The PDK used here is IHP SG13G2 with a modified .lib file: the timing, capacitance and power values were changed, while the .lef, .gds and wire RC files are unchanged. All results below are for the modified .lib, and differ from what the original PDK gives.

### src/rtl/jtpang_objdma_ctrl.sv
// ---------------------------------------------------------------------------
// jtpang_objdma_ctrl
//
// Object DMA controller. A CPU trigger makes the block request the CPU bus.
// Once the bus is granted it copies LEN bytes from VRAM (addresses 0..LEN-1)
// into the object buffer, one byte per cen cycle. It then releases the bus
// and pulses done. A trigger that arrives while a copy is in progress is
// remembered, and one more copy runs right after the current one.
//
// Optional feature, guarded by the macro JTPANG_DMA_TIMEOUT_EN:
//   Abandon a bus request that is not granted within 4095 cen cycles, and
//   pulse the extra output 'timeout'.
//
// Parameters
//   AW   width of the VRAM source address and of the object-buffer address
//   LEN  bytes per transfer (1 <= LEN <= 2**AW)
//
// Ports
//   clk       in   system clock
//   rst_n     in   asynchronous active-low reset
//   cen       in   copy-rate clock enable
//   dma_go    in   CPU DMA trigger (one-clk pulse)
//   busrq     out  bus request to the CPU (registered)
//   busak_n   in   bus acknowledge from the CPU, active low
//   dma_addr  out  VRAM read address
//   dma_din   in   VRAM read data, valid one clk after dma_addr
//   buf_we    out  object-buffer write strobe
//   buf_addr  out  object-buffer write address
//   buf_din   out  object-buffer write data
//   busy      out  high from the accepted trigger until the bus is released
//   done      out  one-clk pulse when the bus is released after a copy
//   timeout   out  (JTPANG_DMA_TIMEOUT_EN only) one-clk pulse on abandon
// ---------------------------------------------------------------------------
module jtpang_objdma_ctrl #(
  parameter int AW  = 9,
  parameter int LEN = 512
) (
  input  logic          clk,
  input  logic          rst_n,
  input  logic          cen,
  input  logic          dma_go,
  output logic          busrq,
  input  logic          busak_n,
  output logic [AW-1:0] dma_addr,
  input  logic [7:0]    dma_din,
  output logic          buf_we,
  output logic [AW-1:0] buf_addr,
  output logic [7:0]    buf_din,
  output logic          busy,
  output logic          done
`ifdef JTPANG_DMA_TIMEOUT_EN
  ,
  output logic          timeout
`endif
);

  typedef enum logic [1:0] {
    ST_IDLE = 2'd0,
    ST_REQ  = 2'd1,
    ST_COPY = 2'd2,
    ST_REL  = 2'd3
  } state_t;

  localparam logic [AW-1:0] LAST_ADDR = AW'(LEN - 1);

  state_t        state_q, state_d;
  logic          busrq_q, busrq_d;
  logic          busy_q, busy_d;
  logic          done_q, done_d;
  logic          pend_q, pend_d;
  logic [AW-1:0] dma_addr_q, dma_addr_d;
  logic          buf_we_q, buf_we_d;
  logic [AW-1:0] buf_addr_q, buf_addr_d;

`ifdef JTPANG_DMA_TIMEOUT_EN
  logic [11:0]   tmo_cnt_q, tmo_cnt_d;
  logic          timeout_q, timeout_d;
`endif

  // Leaving REL consumes any pending trigger, so this decode is shared by
  // the pending-flag logic and the REL branch of the FSM.
  logic rel_exit;
  assign rel_exit = (state_q == ST_REL) && busak_n;

  always_comb begin
    state_d    = state_q;
    busrq_d    = busrq_q;
    busy_d     = busy_q;
    done_d     = 1'b0;
    pend_d     = pend_q;
    dma_addr_d = dma_addr_q;
    buf_we_d   = 1'b0;
    buf_addr_d = buf_addr_q;
`ifdef JTPANG_DMA_TIMEOUT_EN
    tmo_cnt_d  = 12'd0;
    timeout_d  = 1'b0;
`endif

    // Only one trigger is remembered. Pulses that arrive while the flag is
    // already set fold into it.
    if (dma_go && (state_q != ST_IDLE) && !rel_exit) begin
      pend_d = 1'b1;
    end

    case (state_q)
      ST_IDLE: begin
        if (dma_go) begin
          state_d    = ST_REQ;
          busrq_d    = 1'b1;
          busy_d     = 1'b1;
          dma_addr_d = '0;
        end
      end

      ST_REQ: begin
        if (cen && !busak_n) begin
          state_d = ST_COPY;
        end
`ifdef JTPANG_DMA_TIMEOUT_EN
        else begin
          tmo_cnt_d = tmo_cnt_q;
          if (cen) begin
            // The counter reaches 4095 on this cen cycle: give up.
            if (tmo_cnt_q == 12'd4094) begin
              state_d   = ST_IDLE;
              busrq_d   = 1'b0;
              busy_d    = 1'b0;
              pend_d    = 1'b0;
              timeout_d = 1'b1;
              tmo_cnt_d = 12'd0;
            end else begin
              tmo_cnt_d = tmo_cnt_q + 12'd1;
            end
          end
        end
`endif
      end

      ST_COPY: begin
        // A read is issued at dma_addr on each granted cen cycle. The
        // registered write strobe lines up with the VRAM data, which
        // arrives one clk later.
        if (cen && !busak_n) begin
          dma_addr_d = dma_addr_q + AW'(1);
          buf_we_d   = 1'b1;
          buf_addr_d = dma_addr_q;
          if (dma_addr_q == LAST_ADDR) begin
            state_d = ST_REL;
            busrq_d = 1'b0;
          end
        end
      end

      ST_REL: begin
        if (busak_n) begin
          done_d = 1'b1;
          pend_d = 1'b0;
          // A trigger that lands on the exit clk counts as pending.
          if (pend_q || dma_go) begin
            state_d    = ST_REQ;
            busrq_d    = 1'b1;
            dma_addr_d = '0;
          end else begin
            state_d = ST_IDLE;
            busy_d  = 1'b0;
          end
        end
      end

      default: begin
        state_d = ST_IDLE;
      end
    endcase
  end

  always_ff @(posedge clk or negedge rst_n) begin
    if (!rst_n) begin
      state_q    <= ST_IDLE;
      busrq_q    <= 1'b0;
      busy_q     <= 1'b0;
      done_q     <= 1'b0;
      pend_q     <= 1'b0;
      dma_addr_q <= '0;
      buf_we_q   <= 1'b0;
      buf_addr_q <= '0;
    end else begin
      state_q    <= state_d;
      busrq_q    <= busrq_d;
      busy_q     <= busy_d;
      done_q     <= done_d;
      pend_q     <= pend_d;
      dma_addr_q <= dma_addr_d;
      buf_we_q   <= buf_we_d;
      buf_addr_q <= buf_addr_d;
    end
  end

`ifdef JTPANG_DMA_TIMEOUT_EN
  always_ff @(posedge clk or negedge rst_n) begin
    if (!rst_n) begin
      tmo_cnt_q <= 12'd0;
      timeout_q <= 1'b0;
    end else begin
      tmo_cnt_q <= tmo_cnt_d;
      timeout_q <= timeout_d;
    end
  end

  assign timeout = timeout_q;
`endif

  assign busrq    = busrq_q;
  assign busy     = busy_q;
  assign done     = done_q;
  assign dma_addr = dma_addr_q;
  assign buf_we   = buf_we_q;
  assign buf_addr = buf_addr_q;
  // VRAM data is already aligned with the write strobe. Gating it keeps the
  // bus at zero outside write cycles, including while in reset.
  assign buf_din  = buf_we_q ? dma_din : 8'h00;

endmodule

### config.mk
export PLATFORM = ihp-sg13g2
export DESIGN_NAME = jtpang_objdma_ctrl
export DESIGN_NICKNAME = d
export VERILOG_FILES = /design/src/rtl/jtpang_objdma_ctrl.sv
export SDC_FILE = /design/constraint.sdc
export NUM_CORES = 1
export LEC_CHECK = 0
export BUFFER_PORTS_ARGS = -buffer_cell sg13g2_buf_1
export CAP_MARGIN = 20
export CORE_AREA = 24 24 95 98
export DETAILED_ROUTE_END_ITERATION = 6
export DIE_AREA = 0 0 119 122
export GPL_ROUTABILITY_DRIVEN = 1
export LIB_FILES = /design/modified/sg13g2_stdcell_typ_1p20V_25C.lib
export PLACE_DENSITY_LB_ADDON = 0.2
export SETUP_SLACK_MARGIN = 0.5
export SLEW_MARGIN = 20
export SYNTH_ARGS = -nofsm -noshare
export SYNTH_HDL_FRONTEND = slang
export SYNTH_SLANG_ARGS = --single-unit
export TNS_END_PERCENT = 5
### constraint.sdc
create_clock -name clk -period 1 [get_ports clk]
set_input_delay 0.15 -clock clk [delete_from_list [all_inputs] [get_ports clk]]
set_output_delay 0.15 -clock clk [all_outputs]
set_load 0.02 [all_outputs]
### ihp-sg13g2_excerpts/config.mk
# Excerpt of ihp-sg13g2/config.mk
# The design's config.mk overrides what is set with ?=.
export DONT_USE_CELLS += \
sg13g2_lgcp_1 \
sg13g2_sighold \
sg13g2_slgcp_1 \
sg13g2_dfrbp_2
export CORE_MARGIN ?= 17.5
export PLACE_DENSITY ?= 0.65
export MIN_ROUTING_LAYER    ?= Metal2
export MAX_ROUTING_LAYER    ?= Metal5
### ihp-sg13g2_excerpts/tech.lef
# Excerpt of ihp-sg13g2/lef/sg13g2_tech.lef
LAYER Metal2
  TYPE ROUTING ;
  DIRECTION VERTICAL ;
  PITCH 0.48 ;
  WIDTH 0.20 ;
END Metal2
LAYER Metal3
  TYPE ROUTING ;
  DIRECTION HORIZONTAL ;
  PITCH 0.42 ;
  WIDTH 0.20 ;
END Metal3
LAYER Metal4
  TYPE ROUTING ;
  DIRECTION VERTICAL ;
  PITCH 0.48 ;
  WIDTH 0.20 ;
END Metal4
LAYER Metal5
  TYPE ROUTING ;
  DIRECTION HORIZONTAL ;
  PITCH 0.42 ;
  WIDTH 0.20 ;
END Metal5
# Excerpt of ihp-sg13g2/lef/sg13g2_stdcell.lef
SITE CoreSite
  CLASS CORE ;
  SIZE 0.48 BY 3.78 ;
END CoreSite
### ihp-sg13g2_excerpts/setRC.tcl
# Excerpt of ihp-sg13g2/setRC.tcl
# Resistance in kohm and capacitance in pF, per um of wire. Final timing uses extracted values instead.
set_layer_rc -layer Metal2 -resistance 2.53519E-03 -capacitance 1.69121E-04
set_layer_rc -layer Metal3 -resistance 1.54329E-03 -capacitance 1.82832E-04
set_layer_rc -layer Metal4 -resistance 6.31424E-04 -capacitance 1.66454E-04
set_layer_rc -layer Metal5 -resistance 6.84051E-04 -capacitance 8.57431E-05
set_wire_rc -signal -resistance 2.07259E-03 -capacitance 1.73072E-04
set_wire_rc -clock -resistance 2.48603E-03 -capacitance 1.44812E-04
### ihp-sg13g2_excerpts/modified/cells.lib
/* modified .lib: these are not the original PDK's values */
/* An excerpt, not the whole library; the values are the modified ones that the flow read. Cells:
   for some kinds of gate, the type with the most instances after synthesis of run 1. It also covers
   part of the worst setup path after layout of run 1. Some of that path's arcs have their delay
   table, with only the index points near the path's slews and loads. Where several tables fit an
   arc's edges, the slowest sets its delay; tables that set no delay on this path are left out. The
   other tables are samples, cut to their first index points. Everything else is left out. */
/* /design/modified/sg13g2_stdcell_typ_1p20V_25C.lib (modified) */
library (sg13g2_stdcell_typ_1p20V_25C) {
  delay_model : table_lookup;
  capacitive_load_unit (1,pf);
  leakage_power_unit : "1pW";
  time_unit : "1ns";
  voltage_unit : "1V";
  input_threshold_pct_fall : 50;
  input_threshold_pct_rise : 50;
  nom_voltage : 1.2;
  output_threshold_pct_fall : 50;
  output_threshold_pct_rise : 50;
  slew_lower_threshold_pct_fall : 20;
  slew_lower_threshold_pct_rise : 20;
  slew_upper_threshold_pct_fall : 80;
  slew_upper_threshold_pct_rise : 80;
  power_lut_template (POWER_7x7ds1) {
    variable_1 : input_transition_time;
    variable_2 : total_output_net_capacitance;
  }
  lu_table_template (TIMING_DELAY_7x7ds1) {
    variable_1 : input_net_transition;
    variable_2 : total_output_net_capacitance;
  }
  power_lut_template (passive_POWER_7x1ds1) {
    variable_1 : input_transition_time;
  }
  cell (sg13g2_a22oi_1) {
    area : 10.8486;
    cell_leakage_power : 81.9304;
    pin (Y) {
      direction : "output";
      function : "!((A1*A2)+(B1*B2))";
      timing () {
        related_pin : "A1";
        timing_sense : negative_unate;
        timing_type : combinational;
        cell_rise (TIMING_DELAY_7x7ds1) {
          index_1 ("0.0186, 0.0966");
          index_2 ("0.001, 0.0234");
          values ( \
            "0.0454233, 0.155862", \
            "0.0689035, 0.183839" \
          );
        }
      }
    }
    pin (A1) {
      direction : "input";
      capacitance : 0.00263807;
      rise_capacitance : 0.00261848;
      fall_capacitance : 0.00265765;
    }
    pin (A2) {
      direction : "input";
      capacitance : 0.00263134;
      rise_capacitance : 0.002675;
      fall_capacitance : 0.00258768;
    }
    pin (B1) {
      direction : "input";
      capacitance : 0.00258219;
      rise_capacitance : 0.00269879;
      fall_capacitance : 0.0024656;
    }
    pin (B2) {
      direction : "input";
      capacitance : 0.00256308;
      rise_capacitance : 0.00261697;
      fall_capacitance : 0.0025092;
    }
  }
  cell (sg13g2_and2_1) {
    area : 9.072;
    cell_leakage_power : 134.858;
    pin (X) {
      direction : "output";
      function : "(A*B)";
      timing () {
        related_pin : "A";
        timing_sense : positive_unate;
        timing_type : combinational;
        cell_rise (TIMING_DELAY_7x7ds1) {
          index_1 ("0.0186, 0.0966");
          index_2 ("0.001, 0.0234");
          values ( \
            "0.0815459, 0.166151", \
            "0.121139, 0.206941" \
          );
        }
      }
      internal_power () {
        related_pin : "B";
        rise_power (POWER_7x7ds1) {
          index_1 ("0.0186, 0.0966, 0.174");
          index_2 ("0.001, 0.0234, 0.039");
          values ( \
            "0.0120783, 0.0127004, 0.0127041", \
            "0.0116973, 0.0122542, 0.0124031", \
            "0.0116279, 0.0120921, 0.0121458" \
          );
        }
      }
    }
    pin (A) {
      direction : "input";
      capacitance : 0.0020849;
      rise_capacitance : 0.00208638;
      fall_capacitance : 0.00208341;
    }
    pin (B) {
      direction : "input";
      capacitance : 0.00207962;
      rise_capacitance : 0.00212339;
      fall_capacitance : 0.00203585;
    }
  }
  cell (sg13g2_buf_1) {
    area : 7.2576;
    cell_leakage_power : 84.9441;
    pin (X) {
      direction : "output";
      function : "A";
      timing () {
        related_pin : "A";
        timing_sense : positive_unate;
        timing_type : combinational;
        cell_rise (TIMING_DELAY_7x7ds1) {
          index_1 ("0.0186, 0.0966, 0.174");
          index_2 ("0.001, 0.0234, 0.039");
          values ( \
            "0.0437368, 0.101477, 0.139824", \
            "0.0730174, 0.131321, 0.16973", \
            "0.0913334, 0.150286, 0.188622" \
          );
        }
      }
    }
    pin (A) {
      direction : "input";
      capacitance : 0.0024671;
      rise_capacitance : 0.00249908;
      fall_capacitance : 0.00243511;
    }
  }
  cell (sg13g2_dfrbpq_1) {
    area : 48.9888;
    cell_leakage_power : 627.935;
    pin (Q) {
      direction : "output";
      function : "IQ";
    }
    pin (CLK) {
      direction : "input";
      capacitance : 0.00271429;
      rise_capacitance : 0.00290996;
      fall_capacitance : 0.002486;
      internal_power () {
        rise_power (passive_POWER_7x1ds1) {
          index_1 ("0.0186, 0.0966");
          values ( \
            "0.013698, 0.013219" \
          );
        }
      }
    }
    pin (D) {
      direction : "input";
      capacitance : 0.00139123;
      rise_capacitance : 0.00138134;
      fall_capacitance : 0.00140113;
    }
    pin (RESET_B) {
      direction : "input";
      capacitance : 0.00498493;
      rise_capacitance : 0.00499466;
      fall_capacitance : 0.00497681;
    }
    ff (IQ,IQN) {
      clear : "RESET_B'";
      clocked_on : "CLK";
      next_state : "D";
    }
  }
  cell (sg13g2_dfrbpq_2) {
    area : 50.8032;
    pin (Q) {
      direction : "output";
      function : "IQ";
      timing () {
        related_pin : "CLK";
        timing_sense : non_unate;
        timing_type : rising_edge;
        cell_rise (TIMING_DELAY_7x7ds1) {
          index_1 ("0.0186, 0.0966, 0.174");
          index_2 ("0.001, 0.0468, 0.078");
          values ( \
            "0.209349, 0.299056, 0.353505", \
            "0.256285, 0.345981, 0.400389", \
            "0.288394, 0.37807, 0.432426" \
          );
        }
      }
    }
    pin (CLK) {
      direction : "input";
      capacitance : 0.00272348;
      rise_capacitance : 0.00291949;
      fall_capacitance : 0.0024948;
    }
    pin (D) {
      direction : "input";
      capacitance : 0.00139481;
      rise_capacitance : 0.00138506;
      fall_capacitance : 0.00140458;
    }
    pin (RESET_B) {
      direction : "input";
      capacitance : 0.00502811;
      rise_capacitance : 0.00503826;
      fall_capacitance : 0.00501965;
    }
    ff (IQ,IQN) {
      clear : "RESET_B'";
      clocked_on : "CLK";
      next_state : "D";
    }
  }
  cell (sg13g2_inv_1) {
    area : 5.4432;
    cell_leakage_power : 38.432;
    pin (Y) {
      direction : "output";
      function : "!(A)";
    }
    pin (A) {
      direction : "input";
      capacitance : 0.00246601;
      rise_capacitance : 0.00251051;
      fall_capacitance : 0.00242151;
    }
  }
  cell (sg13g2_inv_4) {
    area : 10.8864;
    pin (Y) {
      direction : "output";
      function : "!(A)";
      timing () {
        related_pin : "A";
        timing_sense : negative_unate;
        timing_type : combinational;
        cell_rise (TIMING_DELAY_7x7ds1) {
          index_1 ("0.0186, 0.0966");
          index_2 ("0.001, 0.0936");
          values ( \
            "0.0253992, 0.128303", \
            "0.0472203, 0.192772" \
          );
        }
      }
    }
    pin (A) {
      direction : "input";
      capacitance : 0.00965015;
      rise_capacitance : 0.00982318;
      fall_capacitance : 0.00947703;
    }
  }
  cell (sg13g2_mux2_1) {
    area : 18.144;
    cell_leakage_power : 219.242;
    pin (X) {
      direction : "output";
      function : "(!S*A0)+(S*A1)";
      timing () {
        related_pin : "A0";
        timing_sense : positive_unate;
        timing_type : combinational;
        cell_rise (TIMING_DELAY_7x7ds1) {
          index_1 ("0.0186, 0.0966");
          index_2 ("0.001, 0.0234");
          values ( \
            "0.0824283, 0.156109", \
            "0.119481, 0.193509" \
          );
        }
      }
    }
    pin (A0) {
      direction : "input";
      capacitance : 0.00330885;
      rise_capacitance : 0.00335938;
      fall_capacitance : 0.00325832;
    }
    pin (A1) {
      direction : "input";
      capacitance : 0.00343269;
      rise_capacitance : 0.00348301;
      fall_capacitance : 0.00338236;
    }
    pin (S) {
      direction : "input";
      capacitance : 0.00600987;
      rise_capacitance : 0.00606494;
      fall_capacitance : 0.0059548;
    }
  }
  cell (sg13g2_nand2_1) {
    area : 7.2576;
    cell_leakage_power : 64.184;
    pin (Y) {
      direction : "output";
      function : "!(A*B)";
    }
    pin (A) {
      direction : "input";
      capacitance : 0.0031168;
      rise_capacitance : 0.00316185;
      fall_capacitance : 0.00307176;
    }
    pin (B) {
      direction : "input";
      capacitance : 0.00321637;
      rise_capacitance : 0.00334371;
      fall_capacitance : 0.00308902;
    }
  }
  cell (sg13g2_nand2_2) {
    area : 10.8864;
    pin (Y) {
      direction : "output";
      function : "!(A*B)";
      timing () {
        related_pin : "A";
        timing_sense : negative_unate;
        timing_type : combinational;
        cell_fall (TIMING_DELAY_7x7ds1) {
          index_1 ("0.0186, 0.0966");
          index_2 ("0.001, 0.0468, 0.078");
          values ( \
            "0.0366419, 0.169603, 0.25738", \
            "0.0642367, 0.224248, 0.313092" \
          );
        }
      }
    }
    pin (A) {
      direction : "input";
      capacitance : 0.00603895;
      rise_capacitance : 0.00613896;
      fall_capacitance : 0.00593895;
    }
    pin (B) {
      direction : "input";
      capacitance : 0.00617018;
      rise_capacitance : 0.00642849;
      fall_capacitance : 0.00591187;
    }
  }
  cell (sg13g2_nand4_1) {
    area : 10.8864;
    pin (Y) {
      direction : "output";
      function : "!(A*B*C*D)";
      timing () {
        related_pin : "B";
        timing_sense : negative_unate;
        timing_type : combinational;
        cell_fall (TIMING_DELAY_7x7ds1) {
          index_1 ("0.0186, 0.0966");
          index_2 ("0.001, 0.0234, 0.039");
          values ( \
            "0.0940146, 0.328941, 0.490422", \
            "0.128178, 0.371217, 0.53349" \
          );
        }
      }
    }
    pin (A) {
      direction : "input";
      capacitance : 0.00310071;
      rise_capacitance : 0.00313467;
      fall_capacitance : 0.00306675;
    }
    pin (B) {
      direction : "input";
      capacitance : 0.00325117;
      rise_capacitance : 0.00335554;
      fall_capacitance : 0.00314679;
    }
    pin (C) {
      direction : "input";
      capacitance : 0.0032714;
      rise_capacitance : 0.00338949;
      fall_capacitance : 0.0031533;
    }
    pin (D) {
      direction : "input";
      capacitance : 0.00323929;
      rise_capacitance : 0.00337097;
      fall_capacitance : 0.00310761;
    }
  }
  cell (sg13g2_nor2_1) {
    area : 7.2576;
    cell_leakage_power : 65.5096;
    pin (Y) {
      direction : "output";
      function : "!(A+B)";
    }
    pin (A) {
      direction : "input";
      capacitance : 0.00352719;
      rise_capacitance : 0.00349413;
      fall_capacitance : 0.00356025;
    }
    pin (B) {
      direction : "input";
      capacitance : 0.00338611;
      rise_capacitance : 0.00347161;
      fall_capacitance : 0.00330059;
    }
  }
  cell (sg13g2_nor2b_2) {
    area : 12.7008;
    pin (Y) {
      direction : "output";
      function : "!(A+!B_N)";
      timing () {
        related_pin : "B_N";
        timing_sense : positive_unate;
        timing_type : combinational;
        cell_rise (TIMING_DELAY_7x7ds1) {
          index_1 ("0.0186, 0.0966");
          index_2 ("0.001, 0.0468, 0.078");
          values ( \
            "0.075415, 0.205423, 0.291629", \
            "0.111921, 0.242042, 0.328522" \
          );
        }
      }
    }
    pin (A) {
      direction : "input";
      capacitance : 0.00657911;
      rise_capacitance : 0.00676046;
      fall_capacitance : 0.00639778;
    }
    pin (B_N) {
      direction : "input";
      capacitance : 0.00310935;
      rise_capacitance : 0.00316102;
      fall_capacitance : 0.00305767;
    }
  }
  cell (sg13g2_o21ai_1) {
    area : 9.072;
    cell_leakage_power : 77.2504;
    pin (Y) {
      direction : "output";
      function : "!((A1+A2)*B1)";
      timing () {
        related_pin : "B1";
        timing_sense : negative_unate;
        timing_type : combinational;
        when : "(!A1 * A2)";
        cell_rise (TIMING_DELAY_7x7ds1) {
          index_1 ("0.0966, 0.174");
          index_2 ("0.001, 0.0234");
          values ( \
            "0.0594905, 0.175235", \
            "0.0743896, 0.218305" \
          );
        }
      }
      internal_power () {
        related_pin : "B1";
        rise_power (POWER_7x7ds1) {
          index_1 ("0.0186, 0.0966, 0.174");
          index_2 ("0.001, 0.0234, 0.039");
          values ( \
            "0.00239933, 0.00312693, 0.00311613", \
            "0.00218205, 0.00279254, 0.00284775", \
            "0.00239212, 0.0025876, 0.00278078" \
          );
        }
      }
    }
    pin (A1) {
      direction : "input";
      capacitance : 0.00289953;
      rise_capacitance : 0.00297919;
      fall_capacitance : 0.00281987;
    }
    pin (A2) {
      direction : "input";
      capacitance : 0.00287292;
      rise_capacitance : 0.00303368;
      fall_capacitance : 0.00271215;
    }
    pin (B1) {
      direction : "input";
      capacitance : 0.00276028;
      rise_capacitance : 0.00283767;
      fall_capacitance : 0.00268289;
    }
  }
  cell (sg13g2_or2_1) {
    area : 9.072;
    cell_leakage_power : 72.3838;
    pin (X) {
      direction : "output";
      function : "(A+B)";
      timing () {
        related_pin : "A";
        timing_sense : positive_unate;
        timing_type : combinational;
        cell_rise (TIMING_DELAY_7x7ds1) {
          index_1 ("0.0186, 0.0966, 0.174");
          index_2 ("0.001, 0.0234, 0.039");
          values ( \
            "0.047348, 0.102766, 0.13925", \
            "0.0785655, 0.134424, 0.170952", \
            "0.0986975, 0.155286, 0.19178" \
          );
        }
      }
    }
    pin (A) {
      direction : "input";
      capacitance : 0.00301187;
      rise_capacitance : 0.00300035;
      fall_capacitance : 0.00302339;
    }
    pin (B) {
      direction : "input";
      capacitance : 0.00280249;
      rise_capacitance : 0.00286573;
      fall_capacitance : 0.00273923;
    }
  }
}
Results with the modified .lib:
* The excerpt's cells in the synthesized netlist of run 1 *
cells by type
  cell              number  total area (um2)
  dfrbpq_1          25      1224.7
  o21ai_1           15      136.1
  and2_1            12      108.9
  nand2_1           11      79.8
  a22oi_1           10      108.5
  inv_1             10      54.4
  nor2_1            6       43.5
  buf_1             5       36.3
  nand4_1           4       43.5
  mux2_1            2       36.3
  nor2b_2           1       12.7
  inv_4             1       10.9
  nand2_2           1       10.9
  or2_1             1       9.1
  other types (11)  30      308.4
  total             134     2224.1

* Worst setup path after layout of run 1, arc by arc *
With extracted wires. A load is pins plus wire; the timer also models wire resistance, so a delay can differ from the table's value at that load.

launch
  path type = register -> register
  launch clock arrival = 0.1678 ns

arcs
  cell      pins    edge in and out  wire delay to the input (ns)  input slew (ns)  fanout  load capacitance (pF)  cell delay (ns)
  dfrbpq_2  CLK->Q  rise->rise       0.0000                        0.0413           3       0.0191                 0.2582
  nor2b_2   B_N->Y  rise->rise       0.0002                        0.0639           4       0.0191                 0.1480
  nand2_2   A->Y    rise->fall       0.0002                        0.0955           2       0.0157                 0.1151
  inv_4     A->Y    fall->rise       0.0001                        0.0897           4       0.0229                 0.0787
  nand4_1   B->Y    rise->fall       0.0003                        0.0628           1       0.0057                 0.1638
  o21ai_1   B1->Y   fall->rise       0.0001                        0.1339           1       0.0044                 0.0860

end of the path
  data arrival time = 1.0186 ns
  required time = 0.9984 ns
  path slack = -0.0202 ns

Results with the modified .lib:
==> metrics.md, run 1 <==
| Metric | Value |
|---|---|
| Seq pwr share | 56.4% |
| # nets final | 228 |
| Clk_skew | 1.33 ps |
| Slew @ Worst Pin | ~160 ps |
| Pint | approximately 0.0031 W |
| Clock share of power | approximately an eighth |
| Share of layout cells above drive strength 1 | 37.0% |
| CTS tree | built |
| HP Start | cen |
| Crit. End Element | flop |
| Gr usage total | ~5.0% |
| First-pass GRT wire length | 7970 um |
| I/O Buffers | 42 |
| Sequential fraction of the synthesis area | 55.1% |
| Top-Level Pins | 43 |
| Root buffer cell | buf_4 |
| Via density | ~5.7 |
| Worst setup margin | -20.2 ps |
| Commonest non-fill, non-tap cell in the layout | buf_2 |
| Die X | 119 um |
| Syn Inst Count | ~130 |
| WL final | between 5000 and 6000 um |
| Antenna-violating nets left | 0 |
| Final Max Slew Viols | 0 |
| FMAX | around 1000 MHz |
| Via count | between 1000 and 1500 |
| Routability cong. | about 0.55 |
| PwrDens | between 1000 and 1500 nW/um2 |
| Iter 0 DRT Violations | 63 |
| ANT cells | 0 |
| Critical path class | flop to flop |
| Gate power share | 30.7% |
| CP Launch Point | state_q[1]$_DFFE_PN0P_ |
| Max-fanout violation count | 0 |
| Residual DRC | 0 |
| Number of global-route vias before repair | approximately 1300 |
| Total gr overflow | 0 |
| Worst VDD drop | about 11000 uV |
| H-tree levels | 2 |
| Dpl hpwl | about 4000 um |
| DIE AREA | ~15000 um2 |
| Worst-skew pair later-pin latency | 170 ps |
| Flops & latches, synth | 25 |
| Initial Utilization | 46.3% |
| Well Taps | 0 |
| Max Fanout on Critical Path | 4 |
| Setup violations, final | 4 |
| Placeable Area | approximately 4800 um2 |
| CP Data Required Time | 1000 ps |
| Num rows | 18 |
| Worst hold path type | input port to flop |
| Hold Vio Cnt, Final | 0 |
| Largest net degree at the start of global routing | 9 |
| Max Root-Sink Buffers | 2 |
| R2R Setup Slk | -20 ps |
| Clock Sinks | 25 |
| Hold Buf Count CTS | 0 |
| Failing checks | setup timing |
| Net Sw Power | about 0.00093 W |
| Die Y | 122 um |
| Total chip power | 0.00405 W |
| Most frequent cells in the layout | buf_2, buf_1, o21ai_1, dfrbpq_2, and2_1 |
| Fin cells | ~220 |
| Outcome | finished, violations left |
| RSZ-0062 raised after global routing | true |
| Initial antenna violation count | 0 |
| Final Critical Period | about 1000 ps |
| Syn avg cell area | about 17 um2 |
| Synth unique cells | 25 |
| Synthesized Nets | between 100 and 150 |
| Max Cap Viol | 0 |
| Synthesized cell area | 2220 um2 |
| Sw Ratio | a little under a quarter |
| CP Launch Type | flop |
| Max_slew headroom | a little over 90% |
| Area Overhead vs Synth | 43.2% |
| Post-Route Setup TNS | -44.8 ps |
| Synth Warn # | 1 |
| Period utilisation layout | 102% |
| Total CTS buffers | 5 |
| Drt wl/cell | roughly 24 um |
| Placed cell count | ~200 |
| Pleak | 94.1 nW |
| DR pass1 iterations | 4 |
| Worst EP arrival | just over 1000 ps |
| RR Startpoint | state_q[1]$_DFFE_PN0P_ |
| CTS clk-pin slew, worst paths | roughly 40 ps |
worst paths after layout:
| path | end | depth (start not counted) |
|---|---|---|
| min in group asynchronous | dma_addr[3]$_DFFE_PN0P_ | 1 |
| worst max register to register | dma_addr[2]$_DFFE_PN0P_ | 5 |
| worst min-delay path | state_q[1]$_DFFE_PN0P_ | 3 |
| worst min register to register | buf_addr[8]$_DFFE_PN0P_ | 2 |
| max in group asynchronous | done$_DFF_PN0_ | 2 |
| worst max-delay path | dma_addr[2]$_DFFE_PN0P_ | 5 |
critical path: stages, from the launching register on:
cell      delay, ps
dfrbpq_2        260
nor2b_2         150
nand2_2         120
inv_4            80
nand4_1         160
o21ai_1          90
power groups by stage:
stage	registers [W]	logic [W]	clock network (W)
4_1_cts	0.00227	0.00117	0.000532
3_5_place_dp	0.00227	0.000973	0
2_1_floorplan	0.00240	0.000455	0
3_3_place_gp	0.00226	0.000958	0
6_report	0.00228	0.00124	0.000520
5_1_grt	0.00231	0.00137	0.000582
final cells by class:
cell class	count	area [um2]
clock buffers	8	99.8
fillers	236	1610
inverters	11	70.8
multi-input cells	91	885
flip-flops and latches	25	1250
repair buffers	81	878
cell families after synthesis:
logic type             after synthesis  share of synthesized area [%]
AO/OA/AOI/OAI                       37                           16.6
AND/OR/NAND/NOR                     52                           21.0
multiplexers                         2                           1.63
flip-flops                          25                           55.1
buffers and inverters               18                           5.63
registers in the layout, indices dropped and copies added (netlist names):
name      cells
buf_addr      9
dma_addr      9
state_q       2
buf_we        1
busrq         1
busy          1
done          1
pend_q        1
cells in the mapped netlist, drive strengths merged:
cell | n | area, um2
dfrbpq | 25 | 1220
or2 | 1 | 9.07
a22oi | 10 | 108
and2 | 12 | 109
buf | 7 | 59.9
and3 | 2 | 25.4
nand2 | 12 | 90.7
nor3 | 1 | 9.07
inv | 11 | 65.3
nand4 | 4 | 43.5
a21o | 3 | 38.1
nor2b | 3 | 30.8
a21oi | 8 | 72.6
o21ai | 15 | 136
nand3b | 2 | 25.4
nand3 | 7 | 63.5
mux2 | 2 | 36.3
nor2 | 6 | 43.5
nand2b | 2 | 18.1
a221oi | 1 | 14.5
per-stage QoR:
stage,utilization [%],setup WS (ps),area [um2],hold WS (ps)
finish,66.4,-20.2,3190,182
global route,66.4,-86.8,3190,180
global placement,56.7,-18.9,2720,339
CTS,63.9,-8.41,3070,172
floorplan,-,-51.5,2240,266
detailed placement,56.7,-33.8,2720,347
per-layer routing:
layer   wire [um]  vias up  part of all wire, %  global-route usage, %
Metal1          -      654                    -                      -
Metal2       2570      569                   51                   12.1
Metal3       2380       17                   47                   8.32
Metal4        125        0                  2.5                  0.101
Metal5          0        -                    0                      0
timing repair:
item	4_1_cts	5_1_grt
resized for setup	63	15
setup buffers	3	4
pin swaps	22	16
endpoints found under the setup margin	71	55
(Power assumes the default switching activity.)
==> inputs of run 2 (changes only) <==
ABC_AREA = 1   (was not set)
CORE_AREA = 24 24 94 97   (was 24 24 95 98)
DIE_AREA = 0 0 118 121   (was 0 0 119 122)
Results with the modified .lib:
==> run 2 against run 1 <==
Compared with the run above:
- the run still ends with setup timing unresolved
- core utilization shrank 1.6 points
- global-route usage shrank 0.12 points
- area after synthesis down 4.1%
- clock power is 1% higher
- non-clock buffer count decreased by 2
- critical path type unchanged
- largest power group unchanged
- highest routed layer unchanged
==> metrics.md, run 2 <==
| Metric | Value |
|---|---|
| Gate power share | 32.2% (+1.5 points) |
| I/O Buffers | 42 (unchanged) |
| CP Launch Type | flop |
| Wire length on Metal4 | 13 um (-90%) |
| Setup violations, final | 15 (+11) |
| DR pass1 iterations | 3 (-1) |
| Final Cell Area | 3070 um2 (-3.7%) |
| RSZ-0062 raised after global routing | true |
| H-tree levels | 2 (unchanged) |
| Initial antenna violation count | 0 (unchanged) |
| Post-Route Setup TNS | -1020 ps (-972 ps) |
| Placeable Area | 4740 um2 (-1.4%) |
| PwrDens | 1360 nW/um2 (+6.9%) |
| Routability cong. | 0.605 (+9.4%) |
| Commonest cells post-synth | dfrbpq_1, inv_1, nor2_1 |
| Synth top area cells | dfrbpq_1, nor2_1, inv_1, a21oi_1, nor2b_1 |
| Sequential fraction of the synthesis area | 57.4% (+2.3 points) |
| CP Data Required Time | 1040 ps (+40 ps) |
| Clock share of power | 12.6% (-0.2 points) |
| Util after Layout | 64.8% (-1.6 points) |
| First-pass GRT wire length | 7560 um (-5.1%) |
| Most frequent cells in the layout | buf_1, buf_2, inv_1 |
| Hold slack final | 190 ps (+7.67 ps) |
| WL final | 4800 um (-5.6%) |
| FMAX | 872 MHz (-11%) |
| Synth Flop Type | dfrbpq_1 |
| Well Taps | 0 (unchanged) |
| Worst hold path type | input port to flop |
| Commonest non-fill, non-tap cell in the layout | buf_1 |
| ANT cells | 0 (unchanged) |
| Total gr overflow | 0 (unchanged) |
| DP Area | 2710 um2 (-0.60%) |
| Synthesized cell area | 2130 um2 (-4.1%) |
| Die X | 118 um (-0.84%) |
| DR WL Metal3 | 2150 um (-9.8%) |
| Worst VDD drop | 9140 uV (-20%) |
| Slew @ Worst Pin | 142 ps (-21.5 ps) |
| Gr usage total | 4.89% (-0.12 points) |
| Sw Ratio | 24.3% (+1.3 points) |
| CTS tree | built |
| Share of the synthesized area in the top cell type | 57.4% (+2.3 points) |
| Via density | 5.00 (-13%) |
| Initial Utilization | 45.1% (-1.3 points) |
| Pleak | 93.6 nW (-0.51%) |
| CTS clk-pin slew, worst paths | 50 ps (about the same) |
| Max Root-Sink Buffers | 2 (unchanged) |
| Critical path class | flop to flop |
| Crit. End Element | flop |
| DIE AREA | 14300 um2 (-1.7%) |
| Max_slew headroom | 94.3% (+0.86 points) |
| Fill cells | 240 (+1.7%) |
| # nets final | 225 (-1.3%) |
| Die Y | 121 um (-0.82%) |
| Max Cap Viol | 0 (unchanged) |
| Total CTS buffers | 5 (unchanged) |
| Clk_skew | 6.54 ps (+5.21 ps) |
| Via count | 1065 (-14%) |
| Num rows | 18 (unchanged) |
| Synth Warn # | 1 (unchanged) |
| Area Overhead vs Synth | 43.8% |
| Failing checks | setup timing |
| Metal2 wire length | 2630 um (+2.4%) |
| Largest net degree at the start of global routing | 9 (unchanged) |
| Dpl hpwl | 3940 um (-2.3%) |
| Worst setup margin | -147 ps (-127 ps) |
| Root buffer cell | buf_4 |
| Worst-skew pair later-pin latency | 170 ps (about the same) |
| Antenna-violating nets left | 0 (unchanged) |
| Placed cell count | 204 (+1.5%) |
| Final Max Slew Viols | 0 (unchanged) |
| Number of global-route vias before repair | 1171 (-10%) |
| Period utilisation layout | 115% (+13 points) |
| Top-count cell post-synth | dfrbpq_1 |
| Drt wl/cell | 22.5 um (-4.3%) |
| Pint | 0.00315 W (+1.1%) |
| Iter 0 DRT Violations | 35 (-44%) |
| Residual DRC | 0 (unchanged) |
| Clock Sinks | 25 (unchanged) |
| Share of layout cells above drive strength 1 | 37.6% (+0.52 points) |
| Final Critical Period | 1150 ps (+127 ps) |
| Syn Inst Count | 127 (-5.2%) |
| Max Fanout on Critical Path | 3 (-1) |
| Hold Vio Cnt, Final | 0 (unchanged) |
| DR top layer | Metal4 |
| Synthesized Nets | 140 (-4.8%) |
| Syn avg cell area | 16.8 um2 (+1.2%) |
| Flops & latches, synth | 25 (unchanged) |
| Synth area leader | dfrbpq_1 |
| Net Sw Power | 0.00101 W (+8.9%) |
| Max-fanout violation count | 0 (unchanged) |
| Worst EP arrival | 1190 ps (+170 ps) |
| Synth unique cells | 24 (-4.0%) |
| Outcome | finished, violations left |
| Seq pwr share | 55.2% (-1.2 points) |
| Fin cells | 213 (-1.4%) |
| Top-Level Pins | 43 (unchanged) |
## run 2: cell types whose count changed in the layout (fill, tap and decap cells not counted), moves of 8 or more
cell / previous run / this run
buf_2: 39 / 25
a22oi_1: 10 / 2
inv_1: 9 / 18
and2_1: 12 / 0
o21ai_1: 15 / 3
nor2_1: 5 / 15
buf_1: 32 / 47
## run 2: what timing repair did
action / CTS / global route
resized for setup: 46 / 13
setup buffers: 1 / 0
endpoints found under the setup margin: 71 / 62
hold buffers: 0 / 0
pin swaps: 2 / 1
cloned: 0 / 0
## run 2: cells by family (layout without fill, tap and decap cells)
group                  count (synthesis)  count (layout)  synth area share, %
AND/OR/NAND/NOR                       47              47                 19.6
multiplexers                           4               4                 3.49
AO/OA/AOI/OAI                         24              24                 11.8
flip-flops                            25              25                 57.4
buffers and inverters                 27             113                 7.74
## run 2: worst paths after layout
path                                    startpoint                       to  slack [ps]  cells after the start
hold reg to reg            buf_addr[0]$_DFFE_PN0P_  buf_addr[0]$_DFFE_PN0P_         350                      2
hold / removal                             busak_n           done$_DFF_PN0_         190                      3
max in group asynchronous                    rst_n  buf_addr[4]$_DFFE_PN0P_         580                      2
setup reg to reg           dma_addr[0]$_DFFE_PN0P_        busrq$_DFFE_PN0P_        -150                      9
setup / recovery           dma_addr[0]$_DFFE_PN0P_        busrq$_DFFE_PN0P_        -150                      9
min in group asynchronous                    rst_n  buf_addr[7]$_DFFE_PN0P_         240                      1
## run 2: power by group through the flow
stage	Sequential, W	Clock [W]	Combinational [W]
after floorplan	0.00244	0	0.000525
after global placement	0.00229	0	0.00113
after detailed placement	0.00230	0	0.00115
after CTS	0.00230	0.000535	0.00132
after global routing	0.00232	0.000570	0.00149
final	0.00230	0.000525	0.00134
## run 2: per-stage QoR
stage	worst slack (ps)	total power (W)
2_1_floorplan	-151	0.00296
3_3_place_gp	-114	0.00342
3_5_place_dp	-150	0.00345
4_1_cts	-151	0.00415
5_1_grt	-240	0.00438
6_report	-147	0.00417
## run 2: metal layers
metal   vias to the layer above  track usage, %
Metal3                        4            8.04
Metal2                      465            12.1
Metal1                      596               -
Metal4                        0               0
Metal5                        -               0
## run 2: area by class of cell
| class | instances | area (um2) | area share (%) |
|---|---|---|---|
| clock buffers | 8 | 99.8 | 3.25 |
| flip-flops and latches | 25 | 1240 | 40.4 |
| inverters | 26 | 178 | 5.80 |
| multi-input cells | 75 | 782 | 25.5 |
| repair buffers | 79 | 767 | 25.0 |
## run 2: critical path: stages, from the launching register on
cell      delay [ps]
dfrbpq_2         240
nand2_2           90
nor3_2           100
nand3_1          130
buf_2            100
nor3_2            90
a21oi_2           70
nor2b_2           70
nor2b_1           40
or2_1             80
==> inputs of run 3 (changes only) <==
CORE_AREA = 24 24 91 94   (was 24 24 94 97)
DIE_AREA = 0 0 115 118   (was 0 0 118 121)
MAX_ROUTING_LAYER = Metal4   (was not set)
clock period = 1.4 ns   (was 1 ns; I/O delays follow)
Results with the modified .lib:
==> run 3 against run 2 <==
Compared with the run above:
- the run now ends clean
- total power down 35%
- critical path depth unchanged
- global-route usage up 1.2 points
- clock skew decreased by 1.8 ps
- sequential share of layout area is 5.8 points higher
- first-iteration DRC count is 46% higher
- flip-flop and latch count unchanged
- via count down 6.7%
- sequential power is 29% lower
- cell area fell by 13%
- count of clock-buffer cells in the layout unchanged
- hold slack better by 25 ps
- highest routed layer unchanged
==> metrics.md, run 3 (synthesis results as in run 2) <==
| Metric | Value |
|---|---|
| Critical path class | flop to flop |
| PwrDens | 1010 nW/um2 (-25%) |
| Max Fanout on Critical Path | 6 (+3) |
| CP Data Required Time | 1430 ps (+390 ps) |
| Hold Buf Count CTS | 0 (unchanged) |
| RSZ-0062 raised after global routing | true |
| Worst hold path type | input port to flop |
| Total CTS buffers | 5 (unchanged) |
| DR WL Metal3 | 2130 um (-0.74%) |
| Worst EP arrival | 1230 ps (+40 ps) |
| R2R Setup Slk | 200 ps (+350 ps) |
| Total chip power | 0.00271 W (-35%) |
| Placed cell count | 173 (-15%) |
| Util after Layout | 62.3% (-2.5 points) |
| Die X | 115 um (-2.5%) |
| Max Root-Sink Buffers | 2 (unchanged) |
| CTS clk-pin slew, worst paths | 60 ps (about the same) |
| Slowest stage delay, CP | 280 ps (+40 ps) |
| Commonest non-fill, non-tap cell in the layout | buf_1 |
| Via count | 994 (-6.7%) |
| Slew @ Worst Pin | 220 ps (+78.5 ps) |
| Routability cong. | 0.700 (+16%) |
| Gr usage total | 6.13% (+1.2 points) |
| Worst-skew pair later-pin latency | 180 ps (about the same) |
| Number of global-route vias before repair | 997 (-15%) |
| Final Critical Period | 1200 ps (+53.0 ps) |
| DP Area | 2470 um2 (-8.5%) |
| Initial antenna violation count | 0 (unchanged) |
| Well Taps | 0 (unchanged) |
| Largest net degree at the start of global routing | 9 (unchanged) |
| Max Cap Viol | 0 (unchanged) |
| Initial Utilization | 49.8% (+4.7 points) |
| H-tree levels | 2 (unchanged) |
| DR pass1 iterations | 4 (+1) |
| Final Cell Area | 2670 um2 (-13%) |
| Iter 0 DRT Violations | 51 (+46%) |
| Metal2 wire length | 2090 um (-21%) |
| Wire length on Metal4 | 22 um (+69%) |
| Max-fanout violation count | 0 (unchanged) |
| Share of layout cells above drive strength 1 | 20.0% (-18 points) |
| Hold Path End | pend_q$_DFF_PN0_ |
| Hold Vio Cnt, Final | 0 (unchanged) |
| # nets final | 207 (-8.0%) |
| FMAX | 833 MHz (-4.4%) |
| I/O Buffers | 42 (unchanged) |
| ANT cells | 0 (unchanged) |
| Residual DRC | 0 (unchanged) |
| Dpl hpwl | 3440 um (-13%) |
| Placeable Area | 4290 um2 (-9.5%) |
| Total gr overflow | 0 (unchanged) |
| Most frequent cells in the layout | buf_1, inv_1, dfrbpq_1 |
| First-pass GRT wire length | 6410 um (-15%) |
| Clock Sinks | 25 (unchanged) |
| Setup violations, final | 0 (-15) |
| Outcome | finished clean |
| Stages on the worst setup path | 9 (unchanged) |
| RR Endpoint | dma_addr[1]$_DFFE_PN0P_ |
| Worst VDD drop | 8080 uV (-12%) |
| Final Max Slew Viols | 0 (unchanged) |
| Worst reg-to-reg path cell count | 9 (unchanged) |
| Top-Level Pins | 43 (unchanged) |
| Pleak | 83.1 nW (-11%) |
| DIE AREA | 13600 um2 (-5.0%) |
| Die Y | 118 um (-2.5%) |
| Post-Route Setup TNS | 0 ps (+1020 ps) |
| Via density | 5.10 (+1.9%) |
| RR Startpoint | state_q[1]$_DFFE_PN0P_ |
| Period utilisation layout | 85.7% (-29 points) |
| WL final | 4240 um (-12%) |
| Area Overhead vs Synth | 25.3% |
| Hold Path Stages | 2 (-1) |
| Root buffer cell | buf_2 |
| CP max stage cell | dfrbpq_2 |
| Worst path bufs/invs | 3 (+2) |
| Num rows | 17 (-1) |
| Max_slew headroom | 91.2% (-3.1 points) |
| Crit. End Element | flop |
| CP Launch Type | flop |
| Fin cells | 195 (-8.5%) |
| CP delay by family, top | simple AND/OR/NAND/NOR gates |
| Worst-path cell chain | nand2_2 -> o21ai_1 -> inv_1 -> a21oi_2 -> nor2_2 -> inv_4 -> buf_1 -> nor2_1 -> nor3_1 |
| Antenna-violating nets left | 0 (unchanged) |
| HP Start | busak_n |
| Drt wl/cell | 21.8 um (-3.3%) |
| CTS tree | built |
| Clk_skew | 4.76 ps (-1.79 ps) |
## run 3: worst max path at each step
stage	startpoint	end	slack, ps
2_1_floorplan	dma_addr[1]$_DFFE_PN0P_	busrq$_DFFE_PN0P_	250
3_3_place_gp	state_q[0]$_DFFE_PN0P_	dma_addr[3]$_DFFE_PN0P_	150
3_5_place_dp	state_q[0]$_DFFE_PN0P_	dma_addr[3]$_DFFE_PN0P_	150
4_1_cts	state_q[1]$_DFFE_PN0P_	dma_addr[4]$_DFFE_PN0P_	250
5_1_grt	state_q[0]$_DFFE_PN0P_	dma_addr[1]$_DFFE_PN0P_	100
6_report	state_q[1]$_DFFE_PN0P_	dma_addr[1]$_DFFE_PN0P_	200
## run 3: repair_timing
action                                  in CTS  in global routing
pin swaps                                    4                  5
endpoints found under the setup margin      31                 31
gates cloned                                 0                  0
setup buffers                                7                  7
resized for setup                            6                  1
## run 3: cell type report
cell class | count | area [um2]
inverter | 26 | 161
fill | 230 | 1610
timing repair buffer | 61 | 446
sequential | 25 | 1240
multi-input combinational | 75 | 757
clock buffer | 8 | 72.6
## run 3: routing by layer
metal   global-route usage (%)  vias up  part of all wire [%]
Metal3                    7.64        6                    50
Metal4                       0        0                  0.52
Metal5                       -        -                     0
Metal1                       -      553                     -
Metal2                    10.4      435                    49
## run 3: where the power goes
| group | switching, W | internal (W) |
|---|---|---|
| sequential | 0.0000763 | 0.00156 |
| combinational | 0.000450 | 0.000341 |
| clock | 0.000147 | 0.000139 |
## run 3: per-stage QoR
stage               hold slack, ps  setup slack, ps
floorplan                      295              249
global placement               333              148
detailed placement             340              149
CTS                            209              249
global route                   208             96.6
finish                         215              200
## run 3: worst register-to-register path: cells and delay by family (launching register included)
family	cells	stage delay, ps
compound gates	2	220
buf+inv	3	220
simple gates	4	310
flops	1	280
